## src/rtl/bin_search_ctrl.sv

```systemverilog
// Window-narrowing search controller: binary steps on wide windows, linear steps
// once the window is narrow. The external scanner grades one trial bin at a time.
module bin_search_ctrl #(
    parameter  int BIN_W    = 10,
    parameter  int LIN_THR  = 10,
    parameter  int MAX_ITER = 32,
    localparam int ITER_W   = $clog2(MAX_ITER + 1)
) (
    input  logic              clk,
    input  logic              rst_n,
    input  logic              start,
    input  logic [BIN_W-1:0]  center,
    input  logic [BIN_W-1:0]  range,
    input  logic              scan_done,
    input  logic              pass,
    output logic [BIN_W-1:0]  trial,
    output logic              trial_valid,
    output logic [BIN_W-1:0]  hibin,
    output logic [BIN_W-1:0]  lobin,
    output logic [BIN_W-1:0]  result,
    output logic              busy,
    output logic              done,
    output logic              fail,
    output logic [ITER_W-1:0] iter_cnt
);

    typedef enum logic [2:0] {S_IDLE, S_ISSUE, S_WAIT, S_DONE, S_FAIL} state_t;

    localparam logic [BIN_W-1:0]  LIN_THR_W  = BIN_W'(LIN_THR);
    localparam logic [ITER_W-1:0] MAX_ITER_W = ITER_W'(MAX_ITER);

    state_t            state_q, state_d;
    logic [BIN_W-1:0]  lo_q, lo_d, hi_q, hi_d;
    logic [BIN_W-1:0]  trial_q, trial_d, result_q, result_d;
    logic [ITER_W-1:0] iter_q, iter_d;

    logic [BIN_W:0]    hi_sum;
    logic [BIN_W-1:0]  lo_load, hi_load, span, trial_calc, new_hi, new_lo;
    logic [ITER_W-1:0] iter_inc;

    always_ff @(posedge clk or negedge rst_n) begin
        if (!rst_n) begin
            state_q  <= S_IDLE;
            lo_q     <= '0;
            hi_q     <= '0;
            trial_q  <= '0;
            result_q <= '0;
            iter_q   <= '0;
        end else begin
            state_q  <= state_d;
            lo_q     <= lo_d;
            hi_q     <= hi_d;
            trial_q  <= trial_d;
            result_q <= result_d;
            iter_q   <= iter_d;
        end
    end

    always_comb begin
        // Upper bound is summed one bit wider so it can saturate at the top code.
        hi_sum     = {1'b0, center} + {1'b0, range};
        hi_load    = hi_sum[BIN_W] ? '1 : hi_sum[BIN_W-1:0];
        lo_load    = (center < range) ? '0 : center - range;
        span       = hi_q - lo_q;
        trial_calc = (span <= LIN_THR_W) ? hi_q - 1'b1 : lo_q + (span >> 1);
        new_hi     = pass ? trial_q : hi_q;
        new_lo     = pass ? lo_q : trial_q + 1'b1;
        iter_inc   = iter_q + 1'b1;

        state_d  = state_q;
        lo_d     = lo_q;
        hi_d     = hi_q;
        trial_d  = trial_q;
        result_d = result_q;
        iter_d   = iter_q;

        if (start) begin
            lo_d    = lo_load;
            hi_d    = hi_load;
            iter_d  = '0;
            state_d = S_ISSUE;
        end else begin
            case (state_q)
                S_ISSUE: begin
                    if (hi_q == lo_q) begin
                        result_d = hi_q;
                        state_d  = S_DONE;
                    end else begin
                        trial_d = trial_calc;
                        state_d = S_WAIT;
                    end
                end
                S_WAIT: begin
                    if (scan_done) begin
                        hi_d   = new_hi;
                        lo_d   = new_lo;
                        iter_d = iter_inc;
                        if (iter_inc == MAX_ITER_W && new_hi != new_lo) begin
                            result_d = new_hi;
                            state_d  = S_FAIL;
                        end else begin
                            state_d = S_ISSUE;
                        end
                    end
                end
                default: ;
            endcase
        end
    end

    assign trial       = trial_q;
    assign trial_valid = (state_q == S_WAIT);
    assign hibin       = hi_q;
    assign lobin       = lo_q;
    assign result      = result_q;
    assign busy        = (state_q == S_ISSUE) || (state_q == S_WAIT);
    assign done        = (state_q == S_DONE);
    assign fail        = (state_q == S_FAIL);
    assign iter_cnt    = iter_q;

endmodule

```

## config.mk

```make
export PLATFORM = asap7
export DESIGN_NAME = bin_search_ctrl
export DESIGN_NICKNAME = d
export VERILOG_FILES = /design/src/rtl/bin_search_ctrl.sv
export SDC_FILE = /design/constraint.sdc
export NUM_CORES = 1
export LEC_CHECK = 0
export ABC_AREA = 0
export BUFFER_PORTS_ARGS = -buffer_cell BUFx2_ASAP7_75t_R
export CAP_MARGIN = 40
export CORE_MARGIN = 0.5
export CORE_UTILIZATION = 30
export CORNER = TC
export CTS_CLUSTER_SIZE = 24
export DETAILED_ROUTE_END_ITERATION = 16
export PLACE_DENSITY_LB_ADDON = 0.25
export SLEW_MARGIN = 10
export SYNTH_ARGS = -nofsm -noshare
export SYNTH_HDL_FRONTEND = slang
export SYNTH_SLANG_ARGS = --single-unit
export TNS_END_PERCENT = 20
```

## constraint.sdc

```tcl
# times in ps, capacitances in fF
create_clock -name clk -period 1040 [get_ports clk]
set_input_delay 52 -clock clk [delete_from_list [all_inputs] [get_ports clk]]
set_output_delay 52 -clock clk [all_outputs]
set_load 1 [all_outputs]
```

==> metrics.csv, run 1 <==
stage,metric,value,unit
run_status,status,finished clean,
critical_path,cp_max_fo,6,
floorplanning,io_pins,75,
sta,grt_setup_unrepaired,no,
synthesis,synth-main-ff-cell,DFFASRHQNx1,
min_path,whs_endpoint,hibin[0]$_DFFE_PN0P_,
global_routing,overflow,0,
drt,antenna_left,0,
placed_design,placedCellCount,853,
synthesis,yosysWarnings,1,
clock_tree,root_buffer,BUFx4,
cells_and_area,final_cell_area,90.57,sq um
sta,setup_viol,0,
clock_tree,cts_tree,done,
drt,wirelength,2.035,mm
sta,whs,26.72,ps
drt,vias,6264,
critical_path,r2r_start,lobin[0]$_DFFE_PN0P_,
sta,finalHoldViolations,0,
cells_and_area,diodes,0,
min_path,holdCritPathClass,input port to register,
placed_design,placed_area,89.74,sq um
synthesis,synth_cells,651,
global_routing,grt_pass1_wl,3.068,mm
cells_and_area,num-fill-cells,1377,
critical_path,cp.arrival,603,ps
cells_and_area,final_cell_mix,"BUFx2, INVx1, XNOR2x2",
power_and_ir_drop,leakage,63.86,nW
floorplanning,die-area,308.5,sq um
sta,final_max_slew_viol_count,0,
sta,fin_tns_setup,0,ps
drt,first_pass_iters,4,
power_and_ir_drop,power_density,4375,nW/um^2
cells_and_area,mostFrequentLayoutCell,BUFx2,
clock_tree,cts.path.max_buffers,2,
sta,fmax,1782,MHz
critical_path,critical-path-max-stage-delay,89,ps
cells_and_area,final_nets,772,
power_and_ir_drop,fin_total_pwr,396.2,uW
drt,drt_iter0_drc,142,
sta,post-route-period-util,53.97,%
floorplanning,coreArea,271.3,sq um
cells_and_area,instances_no_fill,861,
clock_tree,postCtsSetupRepairBufs,0,
drt,drc,0,
global_routing,grt_start_max_net_pins,50,
synthesis,ys_async_sr_fraction,100.0,%
sta,min_period,561.3,ps
critical_path,regToRegEndpoint,trial[7]$_DFFE_PN0P_,
global_routing,top_usage_layer,M2,
power_and_ir_drop,vdd_drop_max,1.037,mV
global_routing,grt_pass1_vias,5529,
synthesis,synth.avg_cell_area,0.1264,sq um
critical_path,worstSetupEndpointType,register,
sta,worstMarginPinSlew,231.9,ps
drt,routed_via_density,7.275,
global_routing,m4_usage,1.849,%
clock_tree,ctsResizeCount,0,
critical_path,worstPathRequired,1081,ps
floorplanning,die_w,17.56,microns
placed_design,dp_slack,484.7,ps
clock_tree,htree_levels,2,
floorplanning,floorplan.initialDensity,30.34,%
clock_tree,clk_pin_slew,28,ps
cells_and_area,syn_to_final_growth,10.04,%
critical_path,path_buf_inv,1,
critical_path,critPathLaunchType,register,
sta,setup_ws,478.7,ps
synthesis,ys_seq_area_share,22.57,%
job,maxCapViolCount,0,
floorplanning,num_rows,61,
clock_tree,cts.hold.buffers_added,0,
clock_tree,cts_inserted_buffers,5,
placed_design,place_congestion,0.5806,
sta,maxSlewHeadroom,27.54,%
clock_tree,clock_latency,61,ps
global_routing,use_m2,19.74,%
min_path,hold_depth,3,
clock_tree,cts.sinks,49,
global_routing,gr-usage-all-layers,7.976,%
critical_path,rrSetupSlack,479,ps
drt,avgRoutedWirePerCell,2.364,microns
cells_and_area,multi_input_area,56.26,sq um
placed_design,dpl.hpwl,1.583,mm
placed_design,io_buffer_count,74,
cells_and_area,post-route-util,33.39,%
critical_path,path_common_cell,FAx1,
cells_and_area,drive_gt1_share,37.75,%
global_routing,grt_util_m3,15.71,%
synthesis,ys_seq_elements,49,
floorplanning,die_h,17.56,microns
synthesis,ys_types,51,
critical_path,crit_cells,12,
synthesis,synth_area,82.30,sq um
min_path,hold_start,center[0],
critical_path,r2r_cells,12,
critical_path,path_cells,INVx1 -> AND2x2 -> FAx1 -> NAND2x1 -> FAx1 -> FAx1 -> MAJx2 -> OA31x2 -> OA31x2 -> MAJx2 -> XNOR2x2 -> AOI221x1,
cells_and_area,ff_latch_area,18.57,sq um
sta,fin_worst_skew,4.348,ps
critical_path,cp_slowest_cell,FAx1,
critical_path,crit_type,register to register,
critical_path,critPathTopFamily,adder cells,
==> Yosys cell counts (all sizes together) (5+ instances only) <==
library cell | count | share of area, %
NAND2 | 41 | 4.4
OA21 | 19 | 2.4
XNOR2 | 62 | 12
AOI22 | 11 | 1.9
XOR2 | 13 | 2.6
AND2 | 27 | 2.9
NOR2 | 15 | 1.7
OR2 | 15 | 1.6
AO21 | 50 | 5.3
FA | 9 | 2.2
MAJ | 25 | 4.0
OA211 | 13 | 1.8
OAI21 | 18 | 2.6
AOI211 | 7 | 1.5
OA31 | 5 | 1.3
INV | 80 | 4.4
AND3 | 50 | 5.3
AO22 | 9 | 1.4
AND4 | 7 | 0.87
AOI21 | 12 | 1.7
AO32 | 10 | 1.4
BUF | 44 | 4.6
OR3 | 25 | 2.7
DFFASRHQN | 49 | 23
AO221 | 6 | 1.1
OR4 | 5 | 0.64
==> power by group <==
group	leakage, nW	internal [mW]	switching [mW]	total, mW
Clock	0.981	0.0133	0.0190	0.0323
Combinational	54.1	0.141	0.125	0.267
Sequential	8.77	0.0643	0.0330	0.0973
Total	63.9	0.219	0.177	0.396
==> area by class of cell <==
type                    instances  area share (%)
repair buffers                 76           6.149
well taps                     122           3.928
clock inverters                 1         0.08049
inverters                      80           4.008
flip-flops and latches         49           20.51
tie cells                      49           2.366
clock buffers                   7          0.8371
multi-input cells             477           62.12
==> registers in the layout (all words and copies together), names as in the netlist <==
name	flops
result	10
trial	10
hibin	10
state_q	3
iter_cnt	6
lobin	10
==> worst max-delay path by stage <==
stage,start,end,slack [ps]
floorplan,lobin[0]$_DFFE_PN0P_,trial[7]$_DFFE_PN0P_,521
global placement,lobin[0]$_DFFE_PN0P_,trial[7]$_DFFE_PN0P_,489
detailed placement,lobin[0]$_DFFE_PN0P_,trial[7]$_DFFE_PN0P_,485
CTS,lobin[0]$_DFFE_PN0P_,trial[7]$_DFFE_PN0P_,481
global route,lobin[0]$_DFFE_PN0P_,trial[7]$_DFFE_PN0P_,460
finish,lobin[0]$_DFFE_PN0P_,trial[7]$_DFFE_PN0P_,479
==> worst register-to-register path, stage delays in order (launching register included) <==
cell and delay [ps]:
DFFASRHQNx1 85, INVx1 37, AND2x2 33, FAx1 89, NAND2x1 29, FAx1 39
FAx1 50, MAJx2 38, OA31x2 31, OA31x2 28, MAJx2 29, XNOR2x2 38
AOI221x1 15
==> cell families after synthesis <==
group / synth area share [%]
buf+inv: 9.017
flops: 22.57
xor+xnor: 14.70
simple gates: 21.31
compound gates: 26.13
fa+ha+maj: 6.218
other cells: 0.05314
==> routing by layer <==
layer	vias up	routed length [microns]
M1	2347	-
M2	3515	852
M3	341	986
M4	61	147
M5	0	48
M6	0	0
M7	-	0
(Power assumes the default switching activity.)
==> run 2: changes to the inputs <==
- ABC_AREA: 0 -> 1
- clock period: 1040 -> 579 ps (I/O delays scaled with it)
==> run 2 against run 1 <==
  * Via count rose by 2.2%
  * Power rose by 140%
  * Worst setup slack got worse by 380 ps
  * Flip-flop and latch count did not move
  * Clock power rose by 94%
  * Sequential share of layout area fell by 1.1 points
  * Utilization rose by 0.53 points
  * Die area rose by 4.3%
  * Critical path type unchanged
==> metrics.csv, run 2 <==
stage,metric,value,unit
global_routing,grt_pass1_vias,5843,
synthesis,netlist_top_cells_area,"DFFASRHQNx1, NAND2x1, XOR2x2",
drt,antenna_left,0,
clock_tree,cts.path.max_buffers,2,
clock_tree,postCtsSetupRepairBufs,0,
power_and_ir_drop,internal-power,447.9,uW
power_and_ir_drop,power_density,9901,nW/um^2
synthesis,yosysMostFrequentCell,INVx1,
sta,min_period,481.5,ps
min_path,whs_endpoint,iter_cnt[2]$_DFFE_PN0P_,
critical_path,rrSetupSlack,97,ps
drt,wl_m3,1.008,mm
clock_tree,clk_pin_slew,37,ps
min_path,hold_start,scan_done,
cells_and_area,syn_to_final_growth,11.17,%
placed_design,place_congestion,0.5691,
critical_path,r2r_start,hibin[0]$_DFFE_PN0P_,
drt,m2_length,869,microns
global_routing,overflow,0,
sta,finalHoldViolations,0,
floorplanning,die_h,17.94,microns
synthesis,synth-main-ff-cell,DFFASRHQNx1,
synthesis,ys_seq_area_share,21.59,%
synthesis,ys_async_sr_fraction,100.0,%
critical_path,crit_type,register to register,
power_and_ir_drop,leakage,63.07,nW
sta,fmax,2077,MHz
critical_path,worstSetupEndpointType,register,
run_status,status,finished clean,
power_and_ir_drop,p_comb_share,74.5,%
cells_and_area,diodes,0,
critical_path,critPathLaunchType,register,
clock_tree,ctsResizeCount,0,
global_routing,gr-usage-all-layers,7.877,%
clock_tree,root_buffer,BUFx4,
synthesis,synth_top_area_share,21.59,%
synthesis,yosysWarnings,1,
power_and_ir_drop,seqPwrFrac,18.8,%
drt,routed-wl-m4,136,microns
drt,avgRoutedWirePerCell,2.138,microns
sta,final_max_slew_viol_count,0,
power_and_ir_drop,vdd_drop_max,2.852,mV
synthesis,synth.avg_cell_area,0.1179,sq um
global_routing,grt_pass1_wl,3.165,mm
drt,drc,0,
cells_and_area,mostFrequentLayoutCell,INVx1,
critical_path,r2r_cells,13,
clock_tree,clock_latency,66,ps
cells_and_area,final_nets,871,
job,maxCapViolCount,0,
drt,drt_iter0_drc,97,
sta,fin_tns_setup,0,ps
synthesis,ys_seq_elements,49,
placed_design,io_buffer_count,74,
clock_tree,cts_tree,done,
power_and_ir_drop,swShare,52.70,%
synthesis,ys_top_cells_by_count,"INVx1, NAND2x1, NOR2x1",
synthesis,ys_types,43,
sta,grt_setup_unrepaired,no,
power_and_ir_drop,fin_total_pwr,947.1,uW
critical_path,cp.arrival,528,ps
synthesis,synth_area,86.05,sq um
critical_path,cp_max_fo,7,
clock_tree,cts.hold.buffers_added,0,
sta,post-route-period-util,83.17,%
sta,fin_worst_skew,7.021,ps
clock_tree,htree_levels,2,
synthesis,synth_top_area_cell,DFFASRHQNx1,
clock_tree,cts_inserted_buffers,5,
cells_and_area,drive_gt1_share,28.76,%
sta,setup_viol,0,
min_path,holdCritPathClass,input port to register,
floorplanning,num_rows,62,
floorplanning,floorplan.initialDensity,30.51,%
floorplanning,die_w,17.94,microns
clock_tree,cts.sinks,49,
drt,vias,6402,
placed_design,dpl.hpwl,1.704,mm
drt,first_pass_iters,4,
floorplanning,io_pins,75,
critical_path,worstPathRequired,625,ps
sta,maxSlewHeadroom,24.45,%
drt,routed_via_density,6.655,
critical_path,regToRegEndpoint,trial[9]$_DFFE_PN0P_,
floorplanning,die-area,321.7,sq um
synthesis,synth_cells,730,
floorplanning,coreArea,282.0,sq um
cells_and_area,final_cell_mix,"INVx1, NAND2x1, BUFx2",
global_routing,grt_start_max_net_pins,50,
power_and_ir_drop,clockPowerShare,6.6,%
min_path,hold_depth,3,
sta,worstMarginPinSlew,241.8,ps
drt,wirelength,2.057,mm
power_and_ir_drop,switchingPower,499.1,uW
## run 2: cell types whose count changed after synthesis, moves of 11 or more
| cell | before | now |
|---|---|---|
| XOR2x2 | 12 | 45 |
| OR2x2 | 15 | 4 |
| OR3x1 | 23 | 5 |
| MAJx2 | 25 | 3 |
| OA21x2 | 19 | 30 |
| AOI21x1 | 12 | 50 |
| OAI21x1 | 18 | 58 |
| XNOR2x2 | 58 | 9 |
| INVx1 | 74 | 104 |
| NOR2x1 | 14 | 73 |
| NAND2x1 | 40 | 93 |
| AND3x1 | 50 | 21 |
| OA211x2 | 13 | 1 |
## run 2: worst max-delay path by stage
stage / startpoint / endpoint / slack [ps] / cells past startpoint
2_1_floorplan: lobin[1]$_DFFE_PN0P_ / trial[7]$_DFFE_PN0P_ / 119 / 11
4_1_cts: hibin[0]$_DFFE_PN0P_ / trial[9]$_DFFE_PN0P_ / 95 / 13
3_3_place_gp: hibin[0]$_DFFE_PN0P_ / trial[9]$_DFFE_PN0P_ / 105 / 13
5_1_grt: hibin[0]$_DFFE_PN0P_ / trial[9]$_DFFE_PN0P_ / 75 / 13
6_report: hibin[0]$_DFFE_PN0P_ / trial[9]$_DFFE_PN0P_ / 97 / 13
3_5_place_dp: hibin[0]$_DFFE_PN0P_ / trial[9]$_DFFE_PN0P_ / 99 / 13
## run 2: per-layer routing
metal	vias up	GRT usage, %	share of wire [%]
M3	273	16.19	49
M5	2	1.411	2.0
M1	2474	-	-
M2	3600	18.96	42
M6	0	0	0
M7	-	0	0
M4	53	1.633	6.6
## run 2: through the flow
step,hold slack [ps],worst slack (ps),utilization (%),area (sq um),instances
floorplan,7.787,118.9,-,88.15,778
global placement,65.31,104.8,33.55,94.62,954
detailed placement,66.02,99.03,33.55,94.62,954
CTS,2.760,94.90,33.92,95.66,962
global route,1.653,74.59,33.92,95.66,962
finish,4.169,97.46,33.92,95.66,962
## run 2: cells by family (layout without fill, tap and decap cells)
group / Yosys count / after routing / share of synthesized area, %
AOI/OAI and AO/OA: 213 / 213 / 27.69
xor gates and xnor gates: 56 / 56 / 10.47
adders and majority gates: 12 / 12 / 2.592
buffers and inverters: 153 / 213 / 10.50
DFF: 49 / 49 / 21.59
other: 1 / 49 / 0.05083
and+or+nand+nor: 246 / 246 / 27.11
## run 2: final cells by class
| type | instances | area, sq um |
|---|---|---|
| fillers | 1509 | 186.4 |
| multi-input cells | 527 | 58.39 |
| flip-flops and latches | 49 | 18.57 |
| repair buffers | 82 | 6.094 |
| inverters | 123 | 5.803 |
| well taps | 124 | 3.616 |
| tie cells | 49 | 2.143 |
| clock inverters | 3 | 0.5249 |
| clock buffers | 5 | 0.5103 |
## run 2: critical path: stages, from the launching register on
cell and delay, ps:
DFFASRHQNx1 89, INVx4 25, NOR2x2 18, FAx1 77
NAND2x1 31, FAx1 40, FAx1 47, MAJx2 34
AOI21x1 24, NAND2x1 23, NAND2x1 12, AOI21x1 13
OAI21x1 13, AOI21x1 14
## run 2: power by group through the flow
stage	registers [mW]	clock network (mW)	logic, mW
floorplan	0.162	0	0.638
global placement	0.182	0	0.710
detailed placement	0.182	0	0.710
CTS	0.179	0.0638	0.712
global route	0.181	0.0664	0.745
finish	0.178	0.0627	0.706
==> run 3: changes to the inputs <==
- clock period: 579 -> 390 ps (I/O delays scaled with it)
==> run 3 against run 2 <==
  * The flow now finishes with violations (setup timing)
  * Power up 68%
  * Register-to-register slack worse by 120 ps
  * Sequential share of layout area fell by 1.9 points
  * Routed wire length is 3.7% higher
  * Die area unchanged
==> metrics.csv, run 3 (synthesized netlist as in run 2, its figures left out) <==
stage,metric,value,unit
drt,wirelength,2.134,mm
clock_tree,cts.path.max_buffers,2,
placed_design,dp_slack,-39.17,ps
power_and_ir_drop,fin_total_pwr,1.590,mW
cells_and_area,drive_gt1_share,37.20,%
cells_and_area,final_nets,982,
run_status,status,"complete, but fails checks",
sta,setup_ws,-24.60,ps
floorplanning,io_pins,75,
cells_and_area,mostFrequentLayoutCell,BUFx3,
floorplanning,die_h,17.94,microns
cells_and_area,num-fill-cells,1556,
run_status,violations,setup timing,
global_routing,grt_start_max_net_pins,50,
drt,drt_iter0_drc,123,
critical_path,critPathLaunchType,register,
global_routing,gr-usage-all-layers,8.257,%
clock_tree,clk_pin_slew,34,ps
sta,final_max_slew_viol_count,0,
floorplanning,floorplan.initialDensity,30.51,%
drt,avgRoutedWirePerCell,1.989,microns
placed_design,place_congestion,0.5722,
floorplanning,coreArea,282.0,sq um
floorplanning,die-area,321.7,sq um
drt,routed_via_density,6.333,
global_routing,grt_pass1_vias,6185,
cells_and_area,diodes,0,
min_path,holdCritPathClass,input port to asynchronous set/reset pin,
clock_tree,cts_tree,done,
clock_tree,clock_latency,65,ps
sta,post-route-period-util,106.3,%
clock_tree,htree_levels,2,
critical_path,crit_type,register to register,
sta,min_period,414.6,ps
job,maxCapViolCount,0,
sta,setup_viol,18,
cells_and_area,ff_latch_area,18.57,sq um
cells_and_area,syn_to_final_growth,23.43,%
power_and_ir_drop,clockPowerShare,5.9,%
placed_design,io_buffer_count,74,
power_and_ir_drop,vdd_drop_max,3.221,mV
power_and_ir_drop,switchingPower,776.5,uW
clock_tree,cts_inserted_buffers,5,
cells_and_area,multi_input_area,58.39,sq um
floorplanning,die_w,17.94,microns
power_and_ir_drop,p_comb_share,78.8,%
sta,maxSlewHeadroom,25.20,%
power_and_ir_drop,power_density,14970,nW/um^2
critical_path,worstPathRequired,436,ps
drt,drc,0,
global_routing,overflow,0,
power_and_ir_drop,internal-power,813.3,uW
cells_and_area,final_cell_mix,"BUFx3, INVx1, NAND2x1",
critical_path,cp_max_fo,3,
sta,grt_setup_unrepaired,yes,
power_and_ir_drop,swShare,48.84,%
drt,first_pass_iters,4,
clock_tree,root_buffer,BUFx4,
sta,worstMarginPinSlew,239.4,ps
global_routing,grt_pass1_wl,3.308,mm
drt,vias,6795,
sta,fmax,2412,MHz
sta,finalHoldViolations,0,
floorplanning,num_rows,62,
sta,fin_worst_skew,6.459,ps
drt,antenna_left,0,
clock_tree,cts.sinks,49,
power_and_ir_drop,seqPwrFrac,15.2,%
placed_design,dpl.hpwl,1.810,mm
power_and_ir_drop,leakage,77.63,nW
critical_path,worstSetupEndpointType,register,
critical_path,cp.arrival,461,ps
==> run 3: final cells by class <==
cell class / count / share of cell area, %
flip-flops and latches: 49 / 17.49
clock inverters: 3 / 0.7275
multi-input cells: 527 / 54.98
repair buffers: 193 / 15.42
tie cells: 49 / 2.018
well taps: 124 / 3.404
clock buffers: 5 / 0.4804
inverters: 123 / 5.491
==> run 3: critical path, stage by stage, from the launching register on <==
cell	delay [ps]
DFFASRHQNx1	77
INVx4	15
NOR2x2	13
FAx1	68
NAND2x1	28
FAx1	32
BUFx3	30
NAND2x1	12
AOI21x1	13
OAI21x1	17
OAI21x1	12
NAND2x1	20
NOR2x1	16
OR3x1	30
AOI21x1	12
==> run 3: through the flow <==
stage	instances	setup TNS, ps	hold slack, ps	area [sq um]	utilization [%]
after floorplan	778	-344.6	-1.663	88.17	-
after global placement	1063	-214.4	65.25	104.7	37.12
after detailed placement	1063	-233.5	65.51	104.7	37.12
after CTS	1073	-148.6	0.2439	106.2	37.66
after global routing	1073	-464.2	0.02156	106.2	37.66
final	1073	-187.1	0.1525	106.2	37.66
==> run 3: final timing paths <==
kind	from	end	slack (ps)	cells past startpoint
hold reg to reg	result[9]$_DFFE_PN0P_	result[9]$_DFFE_PN0P_	63	3
setup reg to reg	hibin[0]$_DFFE_PN0P_	trial[6]$_DFFE_PN0P_	-25	14
setup / recovery	hibin[0]$_DFFE_PN0P_	trial[6]$_DFFE_PN0P_	-25	14
min in group clk	start	iter_cnt[5]$_DFFE_PN0P_	0.5	3
max in group asynchronous	rst_n	lobin[1]$_DFFE_PN0P_	342	1
hold / removal	rst_n	result[7]$_DFFE_PN0P_	0.2	1
==> run 3: power groups by stage <==
stage / sequential [mW] / clock [mW] / combinational (mW)
after global placement: 0.247 / 0 / 1.26
after floorplan: 0.240 / 0 / 0.947
after CTS: 0.243 / 0.0960 / 1.26
after detailed placement: 0.247 / 0 / 1.26
final: 0.242 / 0.0941 / 1.25
after global routing: 0.245 / 0.100 / 1.32
==> run 3: what timing repair did <==
| action | 4_1_cts | 5_1_grt |
|---|---|---|
| pin swaps | 13 | 7 |
| setup endpoints to repair | 20 | 21 |
| hold buffers | 1 | 0 |
| gates cloned | 0 | 0 |
| setup buffers | 1 | 0 |
| resized for setup | 2 | 0 |
| endpoints found under the hold margin | 1 | 0 |
==> run 3: routing by layer <==
layer / wire length (microns) / up-vias / GRT usage, %
M6: 0 / 0 / 0
M4: 114 / 44 / 1.377
M2: 890 / 3795 / 19.75
M5: 44 / 0 / 1.335
M7: 0 / - / 0
M1: - / 2694 / -
M3: 1085 / 262 / 17.43
